### src/rtl/vga_pkg.sv
// rtl/vga_pkg.sv - shared state encoding and line-buffer index widths
package vga_pkg;

  typedef enum logic [1:0] {
    ST_IDLE  = 2'd0,
    ST_FETCH = 2'd1,
    ST_HOST  = 2'd2
  } arb_state_t;

  localparam int BANK_W = 1;
  localparam int WORD_W = 10;
  localparam int LINE_W = 12;
  localparam int LB_AW  = BANK_W + WORD_W;

  // Line-buffer write index: bank selects the odd/even line, word is the pixel column
  function automatic logic [LB_AW-1:0] lb_index(input logic [BANK_W-1:0] bank,
                                                input logic [WORD_W-1:0] word);
    return {bank, word};
  endfunction

endpackage

### src/rtl/vga_fetch_addr.sv
// rtl/vga_fetch_addr.sv - registered line*H_ACTIVE+word address generator
module vga_fetch_addr
  import vga_pkg::*;
#(
  parameter int          AW       = 20,
  parameter int          H_ACTIVE = 640,
  parameter int unsigned BASE     = 0
) (
  input  logic              clk,
  input  logic              rst,
  input  logic [LINE_W-1:0] line,
  input  logic [WORD_W-1:0] word,
  output logic [AW-1:0]     addr
);

  // Fed with next-cycle counter values, so addr lines up with the live counters
  always_ff @(posedge clk) begin
    if (rst) begin
      addr <= '0;
    end else begin
      addr <= AW'(BASE) + AW'(line) * AW'(H_ACTIVE) + AW'(word);
    end
  end

endmodule

### src/rtl/vga_mem_arbiter.sv
// rtl/vga_mem_arbiter.sv - display line prefetch and host access arbiter
module vga_mem_arbiter
  import vga_pkg::*;
#(
  parameter int          H_ACTIVE = 640,
  parameter int          V_ACTIVE = 480,
  parameter int          V_TOTAL  = 525,
  parameter int          AW       = 20,
  parameter int          DW       = 16,
  parameter int unsigned BASE     = 0
) (
  input  logic             clk,
  input  logic             rst,
  input  logic [11:0]      hdata,
  input  logic [11:0]      vdata,
  input  logic             host_req,
  input  logic             host_we,
  input  logic [AW-1:0]    host_addr,
  input  logic [DW-1:0]    host_wdata,
  output logic             host_ack,
  output logic [DW-1:0]    host_rdata,
  output logic             mem_req,
  output logic             mem_we,
  output logic [AW-1:0]    mem_addr,
  output logic [DW-1:0]    mem_wdata,
  input  logic             mem_ack,
  input  logic [DW-1:0]    mem_rdata,
  output logic             lb_we,
  output logic [LB_AW-1:0] lb_addr,
  output logic [DW-1:0]    lb_wdata,
  output logic             fetch_busy,
  output logic             underrun
);

  arb_state_t        state_q, state_d;
  logic [LINE_W-1:0] line_q, line_d, pend_line_q, pend_line_d, trig_line;
  logic [WORD_W-1:0] word_q, word_d;
  logic              pend_q, pend_d, underrun_q;
  logic              trig, restart, fetch_sel, host_sel;
  logic [AW-1:0]     fetch_addr;

  // A pending or fresh trigger while fetching means the current line is abandoned
  assign restart   = pend_q || trig;
  assign fetch_sel = (state_q == ST_FETCH);
  // Zero-wait host accesses complete straight from IDLE; a stalled one parks in HOST
  assign host_sel  = (state_q == ST_HOST) ||
                     ((state_q == ST_IDLE) && host_req && !trig && !pend_q);

  // Line-start triggers: next visible line, or line 0 during the last blanking line
  always_comb begin
    trig      = (hdata == 12'd0) &&
                ((vdata < 12'(V_ACTIVE - 1)) || (vdata == 12'(V_TOTAL - 1)));
    trig_line = (vdata == 12'(V_TOTAL - 1)) ? '0 : vdata + 12'd1;
  end

  // Next state, fetch counters and pending-trigger bookkeeping
  always_comb begin
    state_d     = state_q;
    line_d      = line_q;
    word_d      = word_q;
    pend_d      = pend_q;
    pend_line_d = pend_line_q;
    if (trig) begin
      pend_d      = 1'b1;
      pend_line_d = trig_line;
    end
    unique case (state_q)
      ST_IDLE: begin
        if (trig || pend_q) begin
          state_d = ST_FETCH;
          line_d  = trig ? trig_line : pend_line_q;
          word_d  = '0;
          pend_d  = 1'b0;
        end else if (host_req && !mem_ack) begin
          state_d = ST_HOST;
        end
      end
      ST_FETCH: begin
        if (mem_ack) begin
          if (restart) begin
            line_d = trig ? trig_line : pend_line_q;
            word_d = '0;
            pend_d = 1'b0;
          end else if (word_q == WORD_W'(H_ACTIVE - 1)) begin
            state_d = ST_IDLE;
            word_d  = '0;
          end else begin
            word_d = word_q + WORD_W'(1);
          end
        end
      end
      ST_HOST: begin
        if (mem_ack) begin
          state_d = ST_IDLE;
        end
      end
      default: state_d = ST_IDLE;
    endcase
  end

  // State register; underrun fires the cycle after a trigger lands mid-fetch
  always_ff @(posedge clk) begin
    if (rst) begin
      state_q     <= ST_IDLE;
      line_q      <= '0;
      word_q      <= '0;
      pend_q      <= 1'b0;
      pend_line_q <= '0;
      underrun_q  <= 1'b0;
    end else begin
      state_q     <= state_d;
      line_q      <= line_d;
      word_q      <= word_d;
      pend_q      <= pend_d;
      pend_line_q <= pend_line_d;
      underrun_q  <= trig && fetch_sel;
    end
  end

  vga_fetch_addr #(
    .AW       (AW),
    .H_ACTIVE (H_ACTIVE),
    .BASE     (BASE)
  ) u_addr (
    .clk  (clk),
    .rst  (rst),
    .line (line_d),
    .word (word_d),
    .addr (fetch_addr)
  );

  // Memory and line-buffer port steering; everything forced low while in reset
  always_comb begin
    mem_req    = 1'b0;
    mem_we     = 1'b0;
    mem_addr   = '0;
    mem_wdata  = '0;
    host_ack   = 1'b0;
    host_rdata = '0;
    lb_we      = 1'b0;
    lb_addr    = '0;
    lb_wdata   = '0;
    fetch_busy = 1'b0;
    underrun   = 1'b0;
    if (!rst) begin
      fetch_busy = fetch_sel || pend_q;
      underrun   = underrun_q;
      lb_addr    = lb_index(line_q[0], word_q);
      if (fetch_sel) begin
        mem_req  = 1'b1;
        mem_addr = fetch_addr;
        lb_we    = mem_ack && !restart;
        lb_wdata = mem_rdata;
      end else if (host_sel) begin
        mem_req    = 1'b1;
        mem_we     = host_we;
        mem_addr   = host_addr;
        mem_wdata  = host_wdata;
        host_ack   = mem_ack;
        host_rdata = mem_ack ? mem_rdata : '0;
      end
    end
  end

endmodule

### config.mk
export PLATFORM = ihp-sg13g2
export DESIGN_NAME = vga_mem_arbiter
export DESIGN_NICKNAME = d
export VERILOG_FILES = /design/src/rtl/vga_pkg.sv /design/src/rtl/vga_fetch_addr.sv /design/src/rtl/vga_mem_arbiter.sv
export SDC_FILE = /design/constraint.sdc
export NUM_CORES = 1
export LEC_CHECK = 0
export CAP_MARGIN = 15
export CORE_ASPECT_RATIO = 0.5
export CORE_MARGIN = 22
export CORE_UTILIZATION = 35
export DETAILED_ROUTE_END_ITERATION = 12
export DONT_BUFFER_PORTS = 1
export GPL_TIMING_DRIVEN = 0
export PLACE_DENSITY = 0.62
export SYNTH_ARGS = -nofsm -noshare
export SYNTH_HDL_FRONTEND = slang
export SYNTH_SLANG_ARGS = --single-unit
### constraint.sdc
create_clock -name clk -period 3.1 [get_ports clk]
set_input_delay 0.62 -clock clk [delete_from_list [all_inputs] [get_ports clk]]
set_output_delay 0.62 -clock clk [all_outputs]
set_load 0.01 [all_outputs]
### ihp-sg13g2_excerpts/config.mk
# Some lines of ihp-sg13g2/config.mk
# A value set with ?= is a default, which the design's own settings replace.
export DONT_USE_CELLS += \
sg13g2_lgcp_1 \
sg13g2_sighold \
sg13g2_slgcp_1 \
sg13g2_dfrbp_2
export IO_PLACER_V ?= Metal2
export IO_PLACER_H ?= Metal3
export CORE_MARGIN ?= 17.5
export PLACE_DENSITY ?= 0.65
export MIN_ROUTING_LAYER    ?= Metal2
export MAX_ROUTING_LAYER    ?= Metal5
### ihp-sg13g2_excerpts/tech.lef
# Some lines of ihp-sg13g2/lef/sg13g2_tech.lef
LAYER Metal2
  TYPE ROUTING ;
  DIRECTION VERTICAL ;
  PITCH 0.48 ;
  WIDTH 0.20 ;
END Metal2
LAYER Metal3
  TYPE ROUTING ;
  DIRECTION HORIZONTAL ;
  PITCH 0.42 ;
  WIDTH 0.20 ;
END Metal3
LAYER Metal4
  TYPE ROUTING ;
  DIRECTION VERTICAL ;
  PITCH 0.48 ;
  WIDTH 0.20 ;
END Metal4
LAYER Metal5
  TYPE ROUTING ;
  DIRECTION HORIZONTAL ;
  PITCH 0.42 ;
  WIDTH 0.20 ;
END Metal5
# Some lines of ihp-sg13g2/lef/sg13g2_stdcell.lef
SITE CoreSite
  CLASS CORE ;
  SIZE 0.48 BY 3.78 ;
END CoreSite
### ihp-sg13g2_excerpts/setRC.tcl
# Some lines of ihp-sg13g2/setRC.tcl
# kohm/um and pF/um, for estimates until the routed wires are extracted.
set_layer_rc -layer Metal2 -resistance 2.53519E-03 -capacitance 1.69121E-04
set_layer_rc -layer Metal3 -resistance 1.54329E-03 -capacitance 1.82832E-04
set_layer_rc -layer Metal4 -resistance 6.31424E-04 -capacitance 1.66454E-04
set_layer_rc -layer Metal5 -resistance 6.84051E-04 -capacitance 8.57431E-05
set_wire_rc -signal -resistance 2.07259E-03 -capacitance 1.73072E-04
set_wire_rc -clock -resistance 2.48603E-03 -capacitance 1.44812E-04
### ihp-sg13g2_excerpts/cells.lib
/* An excerpt, not the whole library; the values are those that the flow read. It holds, for a
   selection of cell families, the type with the most total area after synthesis. Some cells of the
   worst setup path after synthesis are included. Some of that path's arcs have their delay table,
   in full. The other tables are samples, cut to their first index points. Everything else is left
   out. */
/* ihp-sg13g2/lib/sg13g2_stdcell_typ_1p20V_25C.lib */
library (sg13g2_stdcell_typ_1p20V_25C) {
  delay_model : table_lookup;
  capacitive_load_unit (1,pf);
  leakage_power_unit : "1pW";
  time_unit : "1ns";
  voltage_unit : "1V";
  input_threshold_pct_fall : 50;
  input_threshold_pct_rise : 50;
  nom_temperature : 25;
  nom_voltage : 1.2;
  output_threshold_pct_fall : 50;
  output_threshold_pct_rise : 50;
  slew_lower_threshold_pct_fall : 20;
  slew_lower_threshold_pct_rise : 20;
  slew_upper_threshold_pct_fall : 80;
  slew_upper_threshold_pct_rise : 80;
  operating_conditions (sg13g2_stdcell_typ_1p20V_25C) {
    process : 1;
    temperature : 25;
    voltage : 1.2;
  }
  power_lut_template (POWER_7x7ds1) {
    variable_1 : input_transition_time;
    variable_2 : total_output_net_capacitance;
  }
  lu_table_template (TIMING_DELAY_7x7ds1) {
    variable_1 : input_net_transition;
    variable_2 : total_output_net_capacitance;
  }
  power_lut_template (passive_POWER_7x1ds1) {
    variable_1 : input_transition_time;
  }
  cell (sg13g2_and2_1) {
    area : 9.072;
    cell_leakage_power : 137.61;
    pin (X) {
      direction : "output";
      function : "(A*B)";
      internal_power () {
        related_pin : "B";
        rise_power (POWER_7x7ds1) {
          index_1 ("0.0186, 0.0966, 0.174");
          index_2 ("0.001, 0.0234, 0.039");
          values ( \
            "0.00794628, 0.00835555, 0.00835794", \
            "0.00769558, 0.00806195, 0.00815991", \
            "0.00764991, 0.00795531, 0.00799066" \
          );
        }
      }
    }
    pin (A) {
      direction : "input";
      capacitance : 0.00254256;
      rise_capacitance : 0.00254437;
      fall_capacitance : 0.00254074;
    }
    pin (B) {
      direction : "input";
      capacitance : 0.00253612;
      rise_capacitance : 0.0025895;
      fall_capacitance : 0.00248274;
    }
  }
  cell (sg13g2_buf_8) {
    area : 23.5872;
    pin (X) {
      direction : "output";
      function : "A";
      timing () {
        related_pin : "A";
        timing_sense : positive_unate;
        timing_type : combinational;
        cell_rise (TIMING_DELAY_7x7ds1) {
          index_1 ("0.0186, 0.0966, 0.174, 0.3294, 0.6408, 1.263, 2.5074");
          index_2 ("0.001, 0.1872, 0.312, 0.5184, 0.864, 1.44, 2.4");
          values ( \
            "0.0558704, 0.128711, 0.172578, 0.244419, 0.365035, 0.565099, 0.898737", \
            "0.0936785, 0.167695, 0.211413, 0.283443, 0.403843, 0.604508, 0.938082", \
            "0.118276, 0.194256, 0.23788, 0.309986, 0.430223, 0.630608, 0.964049", \
            "0.153844, 0.234287, 0.277558, 0.348997, 0.468887, 0.668695, 1.00243", \
            "0.202884, 0.292883, 0.335451, 0.406911, 0.526009, 0.725633, 1.05896", \
            "0.269509, 0.377137, 0.419155, 0.489546, 0.608051, 0.806617, 1.13888", \
            "0.359444, 0.487487, 0.536873, 0.606497, 0.725066, 0.923544, 1.25452" \
          );
        }
      }
    }
    pin (A) {
      direction : "input";
      capacitance : 0.00856578;
      rise_capacitance : 0.00870885;
      fall_capacitance : 0.00842272;
    }
  }
  cell (sg13g2_dfrbpq_1) {
    area : 48.9888;
    cell_leakage_power : 510.516;
    pin (Q) {
      direction : "output";
      function : "IQ";
    }
    pin (CLK) {
      direction : "input";
      capacitance : 0.00276968;
      rise_capacitance : 0.00296935;
      fall_capacitance : 0.00253673;
      internal_power () {
        rise_power (passive_POWER_7x1ds1) {
          index_1 ("0.0186, 0.0966");
          values ( \
            "0.0110468, 0.0106605" \
          );
        }
      }
    }
    pin (D) {
      direction : "input";
      capacitance : 0.00141962;
      rise_capacitance : 0.00140953;
      fall_capacitance : 0.00142972;
    }
    pin (RESET_B) {
      direction : "input";
      capacitance : 0.00508666;
      rise_capacitance : 0.00509659;
      fall_capacitance : 0.00507838;
    }
    ff (IQ,IQN) {
      clear : "RESET_B'";
      clocked_on : "CLK";
      next_state : "D";
    }
  }
  cell (sg13g2_nand3_1) {
    area : 9.072;
    pin (Y) {
      direction : "output";
      function : "!(A*B*C)";
      timing () {
        related_pin : "B";
        timing_sense : negative_unate;
        timing_type : combinational;
        cell_fall (TIMING_DELAY_7x7ds1) {
          index_1 ("0.0186, 0.0966, 0.174, 0.3294, 0.6408, 1.263, 2.5074");
          index_2 ("0.001, 0.0234, 0.039, 0.0648, 0.108, 0.18, 0.3");
          values ( \
            "0.0533148, 0.188643, 0.281644, 0.435409, 0.692412, 1.12095, 1.83511", \
            "0.0793009, 0.223065, 0.316535, 0.470481, 0.727995, 1.15692, 1.87092", \
            "0.0964369, 0.254611, 0.349713, 0.504202, 0.761771, 1.19054, 1.9057", \
            "0.119542, 0.308527, 0.411013, 0.569884, 0.82877, 1.25777, 1.97299", \
            "0.151558, 0.395689, 0.514605, 0.689952, 0.960926, 1.39386, 2.10871", \
            "0.19783, 0.52577, 0.675432, 0.886294, 1.19177, 1.65365, 2.38264", \
            "0.268195, 0.709684, 0.911292, 1.18024, 1.55747, 2.09096, 2.88425" \
          );
        }
      }
    }
    pin (A) {
      direction : "input";
      capacitance : 0.00287977;
      rise_capacitance : 0.00291574;
      fall_capacitance : 0.0028438;
    }
    pin (B) {
      direction : "input";
      capacitance : 0.00300949;
      rise_capacitance : 0.00311491;
      fall_capacitance : 0.00290407;
    }
    pin (C) {
      direction : "input";
      capacitance : 0.00297917;
      rise_capacitance : 0.00310025;
      fall_capacitance : 0.00285809;
    }
  }
  cell (sg13g2_nor2_1) {
    area : 7.2576;
    cell_leakage_power : 82.9235;
    pin (Y) {
      direction : "output";
      function : "!(A+B)";
    }
    pin (A) {
      direction : "input";
      capacitance : 0.00304068;
      rise_capacitance : 0.00301218;
      fall_capacitance : 0.00306918;
    }
    pin (B) {
      direction : "input";
      capacitance : 0.00291906;
      rise_capacitance : 0.00299277;
      fall_capacitance : 0.00284534;
    }
  }
  cell (sg13g2_xnor2_1) {
    area : 14.5152;
    cell_leakage_power : 194.767;
    pin (Y) {
      direction : "output";
      function : "!(A^B)";
    }
    pin (A) {
      direction : "input";
      capacitance : 0.00562179;
      rise_capacitance : 0.00565498;
      fall_capacitance : 0.0055886;
    }
    pin (B) {
      direction : "input";
      capacitance : 0.00508831;
      rise_capacitance : 0.00510961;
      fall_capacitance : 0.00506701;
    }
  }
}
# --- After elaboration in Yosys (flattened, before gate mapping) ---
# Index checks and enable logic that the tools add are counted.
word_totals:
  reg_bits: 58
  output_inout_bits: 85
  elab_cells: 86
op_classes:
  n_addsub: 3
  n_mul: 1
  n_lt_le_gt_ge: 1
  eq_ne: 9
  mux: 47
  reduce_logical: 18
op_table:
  columns: ["op", "n"]
  rows:
  - ["$mux W16", 9]
  - ["$mux W20", 3]
  - ["$mux W12", 4]
  - ["$mux W10", 4]
  - ["$pmux W12 S2", 1]
  - ["$add A20 B10 Y20", 1]
  - ["$pmux W10 S2", 1]
  - ["$mux W1", 16]
  - ["$mul A12 B3 Y13 const B", 1]
  - ["$add A12 B1 Y12 const B", 1]
  - ["$eq A12 B10 Y1 const B", 1]
  - ["$logic_not A12 Y1", 1]
  - ["$lt A12 B9 Y1 const B", 1]
  - ["$mux W2", 6]
  - ["$mux W11", 1]
  - ["$add A10 B1 Y10 const B", 1]
  - ["$eq A10 B10 Y1 const B", 1]
  - ["$logic_and A1 B1 Y1", 7]
  - ["$ne A2 B2 Y1 const B", 3]
  - ["$pmux W2 S3", 1]
  - ["$reduce_and A5 Y1", 1]
  - ["$logic_not A1 Y1", 4]
  - ["$logic_or A1 B1 Y1", 4]
  - ["$ne A3 B2 Y1 const B", 1]
  - ["other kinds (5)", 5]

# --- Longest topological paths before layout ---
logic_depth:
  depth_word: 10
  ltp_mapped: 20
  depth_no_buf: 13

# --- Modules after synthesis ---
# A second synthesis with hierarchy kept.
unflattened:
  hier_cells: 713
  area_unflattened_um2: 9253.5
modules_own_cells:
  columns: ["module", "n_inst", "cells_each", "area_each_um2", "seq_area_each_um2"]
  rows:
  - ["vga_mem_arbiter", 1, 436, 5626.9, 1861.6]
  - ["vga_fetch_addr", 1, 277, 3626.6, 979.8]

# --- Worst setup path before layout ---
# No wires, ideal clock.
synth_timing:
  kind: "input to register"
  from: "in vdata[2]"
  to: "reg u_addr.addr[19]"
  setup_time_ns: 0.126
  t_arrival_ns: 2.879
  required_time_ns: 2.974
  setup_slack_ns: 0.095
  stages: 18
  path_buffers: 5
  path_cell_list: "and4_1 -> buf_8 -> a221oi_1 -> buf_4 -> a21o_2 -> buf_8 -> a221oi_1 -> or2_1 -> buf_4 -> nor2_1 -> a221oi_1 -> nand3_1 -> a221oi_1 -> and4_1 -> buf_8 -> and4_2 -> a21o_1 -> a21oi_2"
synth_between:
  elab_chain_len: 9
  elab_cells_between_ends: 17
synth_rtl:
  columns: ["element", "line", "text"]
  rows:
  - ["from (decl)", "vga_mem_arbiter.sv:15", "input logic [11:0] vdata,"]
  - ["$lt A12 B9 Y1 / $eq A12 B10 Y1 (equally long branches)", "vga_mem_arbiter.sv:52, vga_mem_arbiter.sv:53", null]
  - ["$logic_or A1 B1 Y1", "vga_mem_arbiter.sv:52", "((vdata < 12'(V_ACTIVE - 1)) || (vdata == 12'(V_TOTAL - 1)));"]
  - ["$logic_and A1 B1 Y1", "vga_mem_arbiter.sv:51", "trig = (hdata == 12'd0) &&"]
  - ["$mux W12 / $logic_or A1 B1 Y1 (equally long branches)", null, null]
  - ["$mux W12", "vga_mem_arbiter.sv:69, vga_mem_arbiter.sv:80", null]
  - ["$mux W12", "vga_mem_arbiter.sv:79", "if (mem_ack) begin"]
  - ["$pmux W12 S2", "vga_mem_arbiter.sv:67", "unique case (state_q)"]
  - ["$mul A12 B3 Y13", "vga_fetch_addr.sv:21", "addr <= AW'(BASE) + AW'(line) * AW'(H_ACTIVE) + AW'(word);"]
  - ["$add A20 B10 Y20 *", "vga_fetch_addr.sv:21", null]
  - ["to (signal assigned)", "vga_fetch_addr.sv:21", null]
  - ["to (decl)", "vga_fetch_addr.sv:13", "output logic [AW-1:0] addr"]
# Every way passes the cells marked *; elsewhere a longest branch is shown, timed or not.
# A chain may end at the register's enable or synchronous reset.

# --- Final worst setup path ---
layout_timing:
  from: "in vdata[0]"
  to: "reg u_addr.addr[19]"
# Same word-level chain as after synthesis.

# --- Use of the excerpt's cells after synthesis ---
synth_cells_by_type:
  columns: ["cell", "n", "total_area_um2"]
  rows:
  - ["dfrbpq_1", 51, 2498.4]
  - ["and2_1", 73, 662.3]
  - ["nor2_1", 70, 508.0]
  - ["xnor2_1", 30, 435.5]
  - ["nand3_1", 31, 281.2]
  - ["buf_8", 7, 165.1]
  - ["types not in the excerpt (32)", 422, 4166.4]
  - ["total", 684, 8716.9]

# --- Slew, load and delay along the worst setup path after synthesis ---
# No wires, ideal clock.
synth_launch:
  kind: "input to register"
  input_arrival_ns: 0.6200
synth_path_arcs:
  columns: ["cell", "pins", "edge_in_out", "input_slew_ns", "load_pF", "arc_delay_ns"]
  rows:
  - ["and4_1", "D -> X", "rise -> rise", 0.0000, 0.0087, 0.1615]
  - ["buf_8", "A -> X", "rise -> rise", 0.0604, 0.0261, 0.0860]
  - ["a221oi_1", "A1 -> Y", "rise -> fall", 0.0283, 0.0036, 0.0673]
  - ["buf_4", "A -> X", "fall -> fall", 0.0704, 0.0161, 0.0978]
  - ["a21o_2", "B1 -> X", "fall -> fall", 0.0290, 0.0114, 0.1379]
  - ["buf_8", "A -> X", "fall -> fall", 0.0432, 0.0344, 0.0866]
  - ["a221oi_1", "B2 -> Y", "fall -> rise", 0.0292, 0.0055, 0.1511]
  - ["or2_1", "A -> X", "rise -> rise", 0.1386, 0.0039, 0.1151]
  - ["buf_4", "A -> X", "rise -> rise", 0.0308, 0.0232, 0.0956]
  - ["nor2_1", "A -> Y", "rise -> fall", 0.0406, 0.0058, 0.0448]
  - ["a221oi_1", "A2 -> Y", "fall -> rise", 0.0328, 0.0058, 0.1672]
  - ["nand3_1", "B -> Y", "rise -> fall", 0.1446, 0.0058, 0.1227]
  - ["a221oi_1", "A2 -> Y", "fall -> rise", 0.0859, 0.0138, 0.2592]
  - ["and4_1", "D -> X", "rise -> rise", 0.2392, 0.0087, 0.2308]
  - ["buf_8", "A -> X", "rise -> rise", 0.0626, 0.0138, 0.0823]
  - ["and4_2", "C -> X", "rise -> rise", 0.0226, 0.0113, 0.1878]
  - ["a21o_1", "A1 -> X", "rise -> rise", 0.0585, 0.0062, 0.1155]
  - ["a21oi_2", "A2 -> Y", "rise -> fall", 0.0421, 0.0014, 0.0501]
synth_capture:
  t_arrival_ns: 2.8793
  required_time_ns: 2.9738
  setup_slack_ns: 0.0945

==> impl_results.html <==
<table>
<tr><th>Metric</th><th>Value</th></tr>
<tr><th colspan="2">Status</th></tr>
<tr><td>Status</td><td>completed</td></tr>
<tr><th colspan="2">Setup path</th></tr>
<tr><td>Endpoint required time on the critical path</td><td>3140 ps</td></tr>
<tr><td>Worst-path cell chain</td><td>and4_1 &gt; buf_8 &gt; a221oi_1 &gt; buf_4 &gt; a21o_2 &gt; buf_8 &gt; buf_16 &gt; and4_1 &gt; or3_2 &gt; buf_8 &gt; buf_16 &gt; buf_1 &gt; a221oi_1 &gt; or4_1 &gt; a22oi_1 &gt; buf_1 &gt; nor4_1 &gt; nor3_2 &gt; and4_2 &gt; a21o_1 &gt; a21oi_2</td></tr>
<tr><td>CP Class</td><td>in -&gt; reg</td></tr>
<tr><td>Highest cell delay on the worst timing path</td><td>280 ps</td></tr>
<tr><td>CP Buf/Inv Count</td><td>8</td></tr>
<tr><td>Beginning of the critical path</td><td>vdata[0]</td></tr>
<tr><td>Startpoint Class</td><td>input pin</td></tr>
<tr><td>Cell type of the slowest stage on the worst timing path</td><td>sg13g2_nor4_1</td></tr>
<tr><td>Worst Path Max Fanout</td><td>8</td></tr>
<tr><td>Most numerous cell on the critical path</td><td>sg13g2_buf_8</td></tr>
<tr><td>Critical Path AT</td><td>3100 ps</td></tr>
<tr><td>Kind of end point of the critical path</td><td>flop</td></tr>
<tr><td>Startpoint of the worst register-to-register path</td><td>state_q[1]</td></tr>
<tr><td>Critical path's top delay family</td><td>simple AND/OR/NAND/NOR gates</td></tr>
<tr><th colspan="2">Pwr</th></tr>
<tr><td>Part of the power in combinational logic</td><td>12.2%</td></tr>
<tr><td>P_sw</td><td>298 µW</td></tr>
<tr><td>Switching share of total power</td><td>20.0%</td></tr>
<tr><td>Pwr per Cell Area</td><td>143 mW/mm²</td></tr>
<tr><td>Maximum ir drop on the vdd rail</td><td>about 0.0031 V</td></tr>
<tr><td>Proportion of power drawn by flip-flops and latches</td><td>about three fifths</td></tr>
<tr><td>Portion of total power attributed to the clock network</td><td>27.0%</td></tr>
<tr><td>Leakage power</td><td>916 nW</td></tr>
<tr><td>Internal cell power</td><td>between 1 and 1.5 mW</td></tr>
<tr><th colspan="2">Synthesis</th></tr>
<tr><td>Xor/xnor share of the synthesized area</td><td>5.66%</td></tr>
<tr><td>Synthesized area per cell</td><td>12.7 µm²</td></tr>
<tr><td>Post-synth top flop</td><td>sg13g2_dfrbpq_1</td></tr>
<tr><td>Syn Std Cell Area</td><td>0.00872 mm²</td></tr>
<tr><td>Complex-gate fraction of the synthesized area</td><td>between 20% and 30%</td></tr>
<tr><td>Simple-gate share of the synthesized area</td><td>33.5%</td></tr>
<tr><td>Dominant combinational cell family by area after synthesis</td><td>simple AND/OR/NAND/NOR gates</td></tr>
<tr><td>Post-synthesis sequential element count</td><td>51</td></tr>
<tr><td>Cells after synthesis</td><td>roughly 680</td></tr>
<tr><td>Library cells used by synthesis</td><td>38</td></tr>
<tr><td>Multiplexer share of the synthesized area</td><td>less than 1%</td></tr>
<tr><td>Number of warnings printed during yosys synthesis</td><td>1</td></tr>
<tr><td>Sequential cell area fraction in the yosys report</td><td>28.7%</td></tr>
<tr><th colspan="2">Routing</th></tr>
<tr><td>Count of routing violations after the opening detailed-route iteration</td><td>320</td></tr>
<tr><td>Metal2 WL</td><td>12600 µm</td></tr>
<tr><td>DR vias</td><td>~5200</td></tr>
<tr><td>Metal3 WL post-DR</td><td>10800 µm</td></tr>
<tr><td>Number of nets still failing antenna checks after routing</td><td>0</td></tr>
<tr><td>Metal4 wire length</td><td>~600 µm</td></tr>
<tr><td>Router iterations before antenna repair</td><td>4</td></tr>
<tr><td>Average wire length per cell after detail routing</td><td>28.5 µm</td></tr>
<tr><td>Drt via density</td><td>6.15</td></tr>
<tr><td>Routed wire length</td><td>around 24000 µm</td></tr>
<tr><td>Post-route DRC</td><td>0</td></tr>
<tr><th colspan="2">Floorplan</th></tr>
<tr><td>Die outline width</td><td>roughly 270 µm</td></tr>
<tr><td>Core Footprint</td><td>0.0244 mm²</td></tr>
<tr><td>Initial core utilization</td><td>35.7%</td></tr>
<tr><td>Die Y</td><td>156 µm</td></tr>
<tr><td>Total number of tap cells</td><td>0</td></tr>
<tr><td>Top-level I/O count</td><td>166</td></tr>
<tr><td>DIE AREA</td><td>0.0416 mm²</td></tr>
<tr><td>Placement Rows</td><td>29</td></tr>
<tr><th colspan="2">CTS</th></tr>
<tr><td>TritonCTS clock tree</td><td>done</td></tr>
<tr><td>Num CTS Buffers</td><td>9</td></tr>
<tr><td>Clock tree buffer depth</td><td>2</td></tr>
<tr><td>H-tree depth</td><td>3</td></tr>
<tr><td>Worst-path clk slew</td><td>30 ps</td></tr>
<tr><td>Post-CTS Hold Fix Bufs</td><td>0</td></tr>
<tr><td>Skew-Pair Late Insertion Delay</td><td>190 ps</td></tr>
<tr><td>Root buffer cell</td><td>sg13g2_buf_8</td></tr>
<tr><td>CTS sink count</td><td>51</td></tr>
<tr><th colspan="2">GRT</th></tr>
<tr><td>Overall fraction of global-route tracks in use</td><td>7.37%</td></tr>
<tr><td>Congestion Overflow GR</td><td>0</td></tr>
<tr><td>Pin count of the biggest net entering global routing</td><td>11</td></tr>
<tr><td>First-pass GRT wire length</td><td>approximately 36000 µm</td></tr>
<tr><td>Via count of the first global-routing pass</td><td>5008</td></tr>
<tr><td>Number of antenna violations at the first check in global routing</td><td>0</td></tr>
<tr><th colspan="2">Placement</th></tr>
<tr><td>Count of port buffers added during placement</td><td>0</td></tr>
<tr><td>Final HPWL DP</td><td>19300 µm</td></tr>
<tr><td>Worst setup slack before clock tree synthesis</td><td>-737 ps</td></tr>
<tr><td>Final estimated routing congestion in global placement</td><td>about 0.65</td></tr>
<tr><th colspan="2">Final layout</th></tr>
<tr><td>Footprint of the multi-input gates</td><td>~0.0054 mm²</td></tr>
<tr><td>Synthesis-to-layout area growth</td><td>19.4%</td></tr>
<tr><td>Final Util</td><td>42.6%</td></tr>
<tr><td>Most frequent cells in the layout</td><td>sg13g2_buf_1, sg13g2_and2_1, sg13g2_nor2_1</td></tr>
<tr><td>Number of fill cells in the layout</td><td>~1600</td></tr>
<tr><td>Nets@finish</td><td>920</td></tr>
<tr><td>Area used by sequential logic in the layout</td><td>0.00250 mm²</td></tr>
<tr><td>Most common cell after layout, fill and taps aside</td><td>sg13g2_buf_1</td></tr>
<tr><td>Proportion of layout cells with a drive suffix above 1</td><td>12.8%</td></tr>
<tr><td>Antenna diodes</td><td>0</td></tr>
<tr><th colspan="2">STA</th></tr>
<tr><td>Final setup skew</td><td>roughly 9.4 ps</td></tr>
<tr><td>Post-layout minimum cycle time</td><td>3060 ps</td></tr>
<tr><td>Pins over their fanout limit</td><td>0</td></tr>
<tr><td>Number of max-slew violations in the final report</td><td>0</td></tr>
<tr><td>Relative slew slack</td><td>85.3%</td></tr>
<tr><td>Period Utilization, post-route</td><td>98.9%</td></tr>
<tr><td>Post-route worst setup slack</td><td>35.5 ps</td></tr>
<tr><td>RSZ-0062 raised after global routing</td><td>yes</td></tr>
<tr><td>Hold Violations, Final</td><td>0</td></tr>
<tr><td>Setup violation total in the final timing report</td><td>0</td></tr>
<tr><td>Worst Max-Slew Pin Slew</td><td>368 ps</td></tr>
<tr><td>Highest achievable clock rate</td><td>326 MHz</td></tr>
<tr><th colspan="2">Job</th></tr>
<tr><td>Number of maximum-capacitance violations</td><td>0</td></tr>
<tr><th colspan="2">Hold path</th></tr>
<tr><td>Min-delay worst type</td><td>reg -&gt; reg</td></tr>
<tr><td>Worst min-delay path startpoint</td><td>pend_line_q[10]</td></tr>
</table>
==> layout make-up <==
type	instances	share of cell area [%]
clock inverter	5	0.262
inverter	36	1.88
multi-input combinational	524	52.1
buffer	66	6.96
sequential	51	24.0
clock buffer	9	2.04
tie	51	3.56
timing repair buffer	100	9.22
==> final timing paths <==
path / endpoint / slack [ps] / cells after the start
setup / recovery: u_addr.addr[19] / 40 / 21
hold / removal: pend_line_q[10] / 270 / 1
setup reg to reg: u_addr.addr[19] / 260 / 18
hold reg to reg: pend_line_q[10] / 270 / 1
==> logic make-up (layout without fill, tap and decap cells) <==
group,after synthesis,after routing
AND/OR/NAND/NOR,324,324
AO/OA/AOI/OAI,163,163
buffers and inverters,108,216
flip-flops,51,51
XOR/XNOR,34,34
multiplexers,3,3
other,1,51
==> state kept, by name, indices dropped and copies added (netlist names) <==
| signal | count |
|---|---|
| u_addr.addr | 13 |
| line_q | 12 |
| pend_line_q | 12 |
| word_q | 10 |
| state_q | 2 |
| pend_q | 1 |
| underrun_q | 1 |
==> repair_timing <==
item | in CTS | in global routing
pin swaps | 30 | 35
setup buffers | 22 | 37
resized for setup | 31 | 43
setup endpoints to repair | 27 | 19
==> metrics by stage <==
step / instance area [µm²] / power [mW] / std cells / setup TNS [ps] / hold WS, ps
floorplan: 9080 / 1.03 / 734 / 0 / 253
global placement: 9080 / 1.07 / 734 / -1920 / 267
detailed placement: 9370 / 1.08 / 774 / -5980 / 266
CTS: 9880 / 1.49 / 807 / -44.0 / 278
global route: 10400 / 1.54 / 842 / -196 / 290
finish: 10400 / 1.49 / 842 / 0 / 271
==> routing by layer <==
metal | global-route usage [%] | share of wire, % | up-vias
Metal5 | 0 | 0.054 | -
Metal1 | - | - | 2660
Metal2 | 18.0 | 52 | 2394
Metal4 | 0.0322 | 2.5 | 2
Metal3 | 12.1 | 45 | 120
==> power by group through the flow <==
| stage | Sequential, mW | Clock [mW] | Combinational (mW) |
|---|---|---|---|
| floorplan | 0.914 | 0 | 0.120 |
| global placement | 0.914 | 0 | 0.154 |
| detailed placement | 0.915 | 0 | 0.162 |
| CTS | 0.905 | 0.420 | 0.170 |
| global route | 0.905 | 0.437 | 0.200 |
| finish | 0.905 | 0.403 | 0.182 |
==> Yosys cell counts (2+ instances only) <==
library cell | n | share of area (%)
sg13g2_and2_1 | 73 | 7.6
sg13g2_nor2_1 | 70 | 5.8
sg13g2_dfrbpq_1 | 51 | 29
sg13g2_nand2_1 | 47 | 3.9
sg13g2_buf_1 | 44 | 3.7
sg13g2_o21ai_1 | 39 | 4.1
sg13g2_inv_1 | 36 | 2.2
sg13g2_a22oi_1 | 34 | 4.2
sg13g2_a21oi_1 | 33 | 3.4
sg13g2_nand3_1 | 31 | 3.2
sg13g2_xnor2_1 | 30 | 5.0
sg13g2_a221oi_1 | 27 | 4.5
sg13g2_a21o_1 | 23 | 3.4
sg13g2_nor3_1 | 22 | 2.3
sg13g2_nor2b_1 | 15 | 1.6
sg13g2_nor4_1 | 12 | 1.5
sg13g2_buf_4 | 11 | 1.8
sg13g2_buf_2 | 9 | 0.94
sg13g2_nand4_1 | 8 | 1.0
sg13g2_or2_1 | 8 | 0.83
sg13g2_and3_1 | 7 | 1.0
sg13g2_buf_8 | 7 | 1.9
sg13g2_or3_1 | 7 | 1.0
sg13g2_a21oi_2 | 6 | 1.0
sg13g2_and4_1 | 6 | 1.0
sg13g2_nand2b_1 | 5 | 0.52
sg13g2_xor2_1 | 4 | 0.67
sg13g2_mux2_1 | 3 | 0.62
sg13g2_nor2_2 | 3 | 0.37
sg13g2_and4_2 | 2 | 0.37
sg13g2_nand3b_1 | 2 | 0.29
sg13g2_nor4_2 | 2 | 0.50
sg13g2_or4_1 | 2 | 0.33
Power figures use the tool's default switching activity.
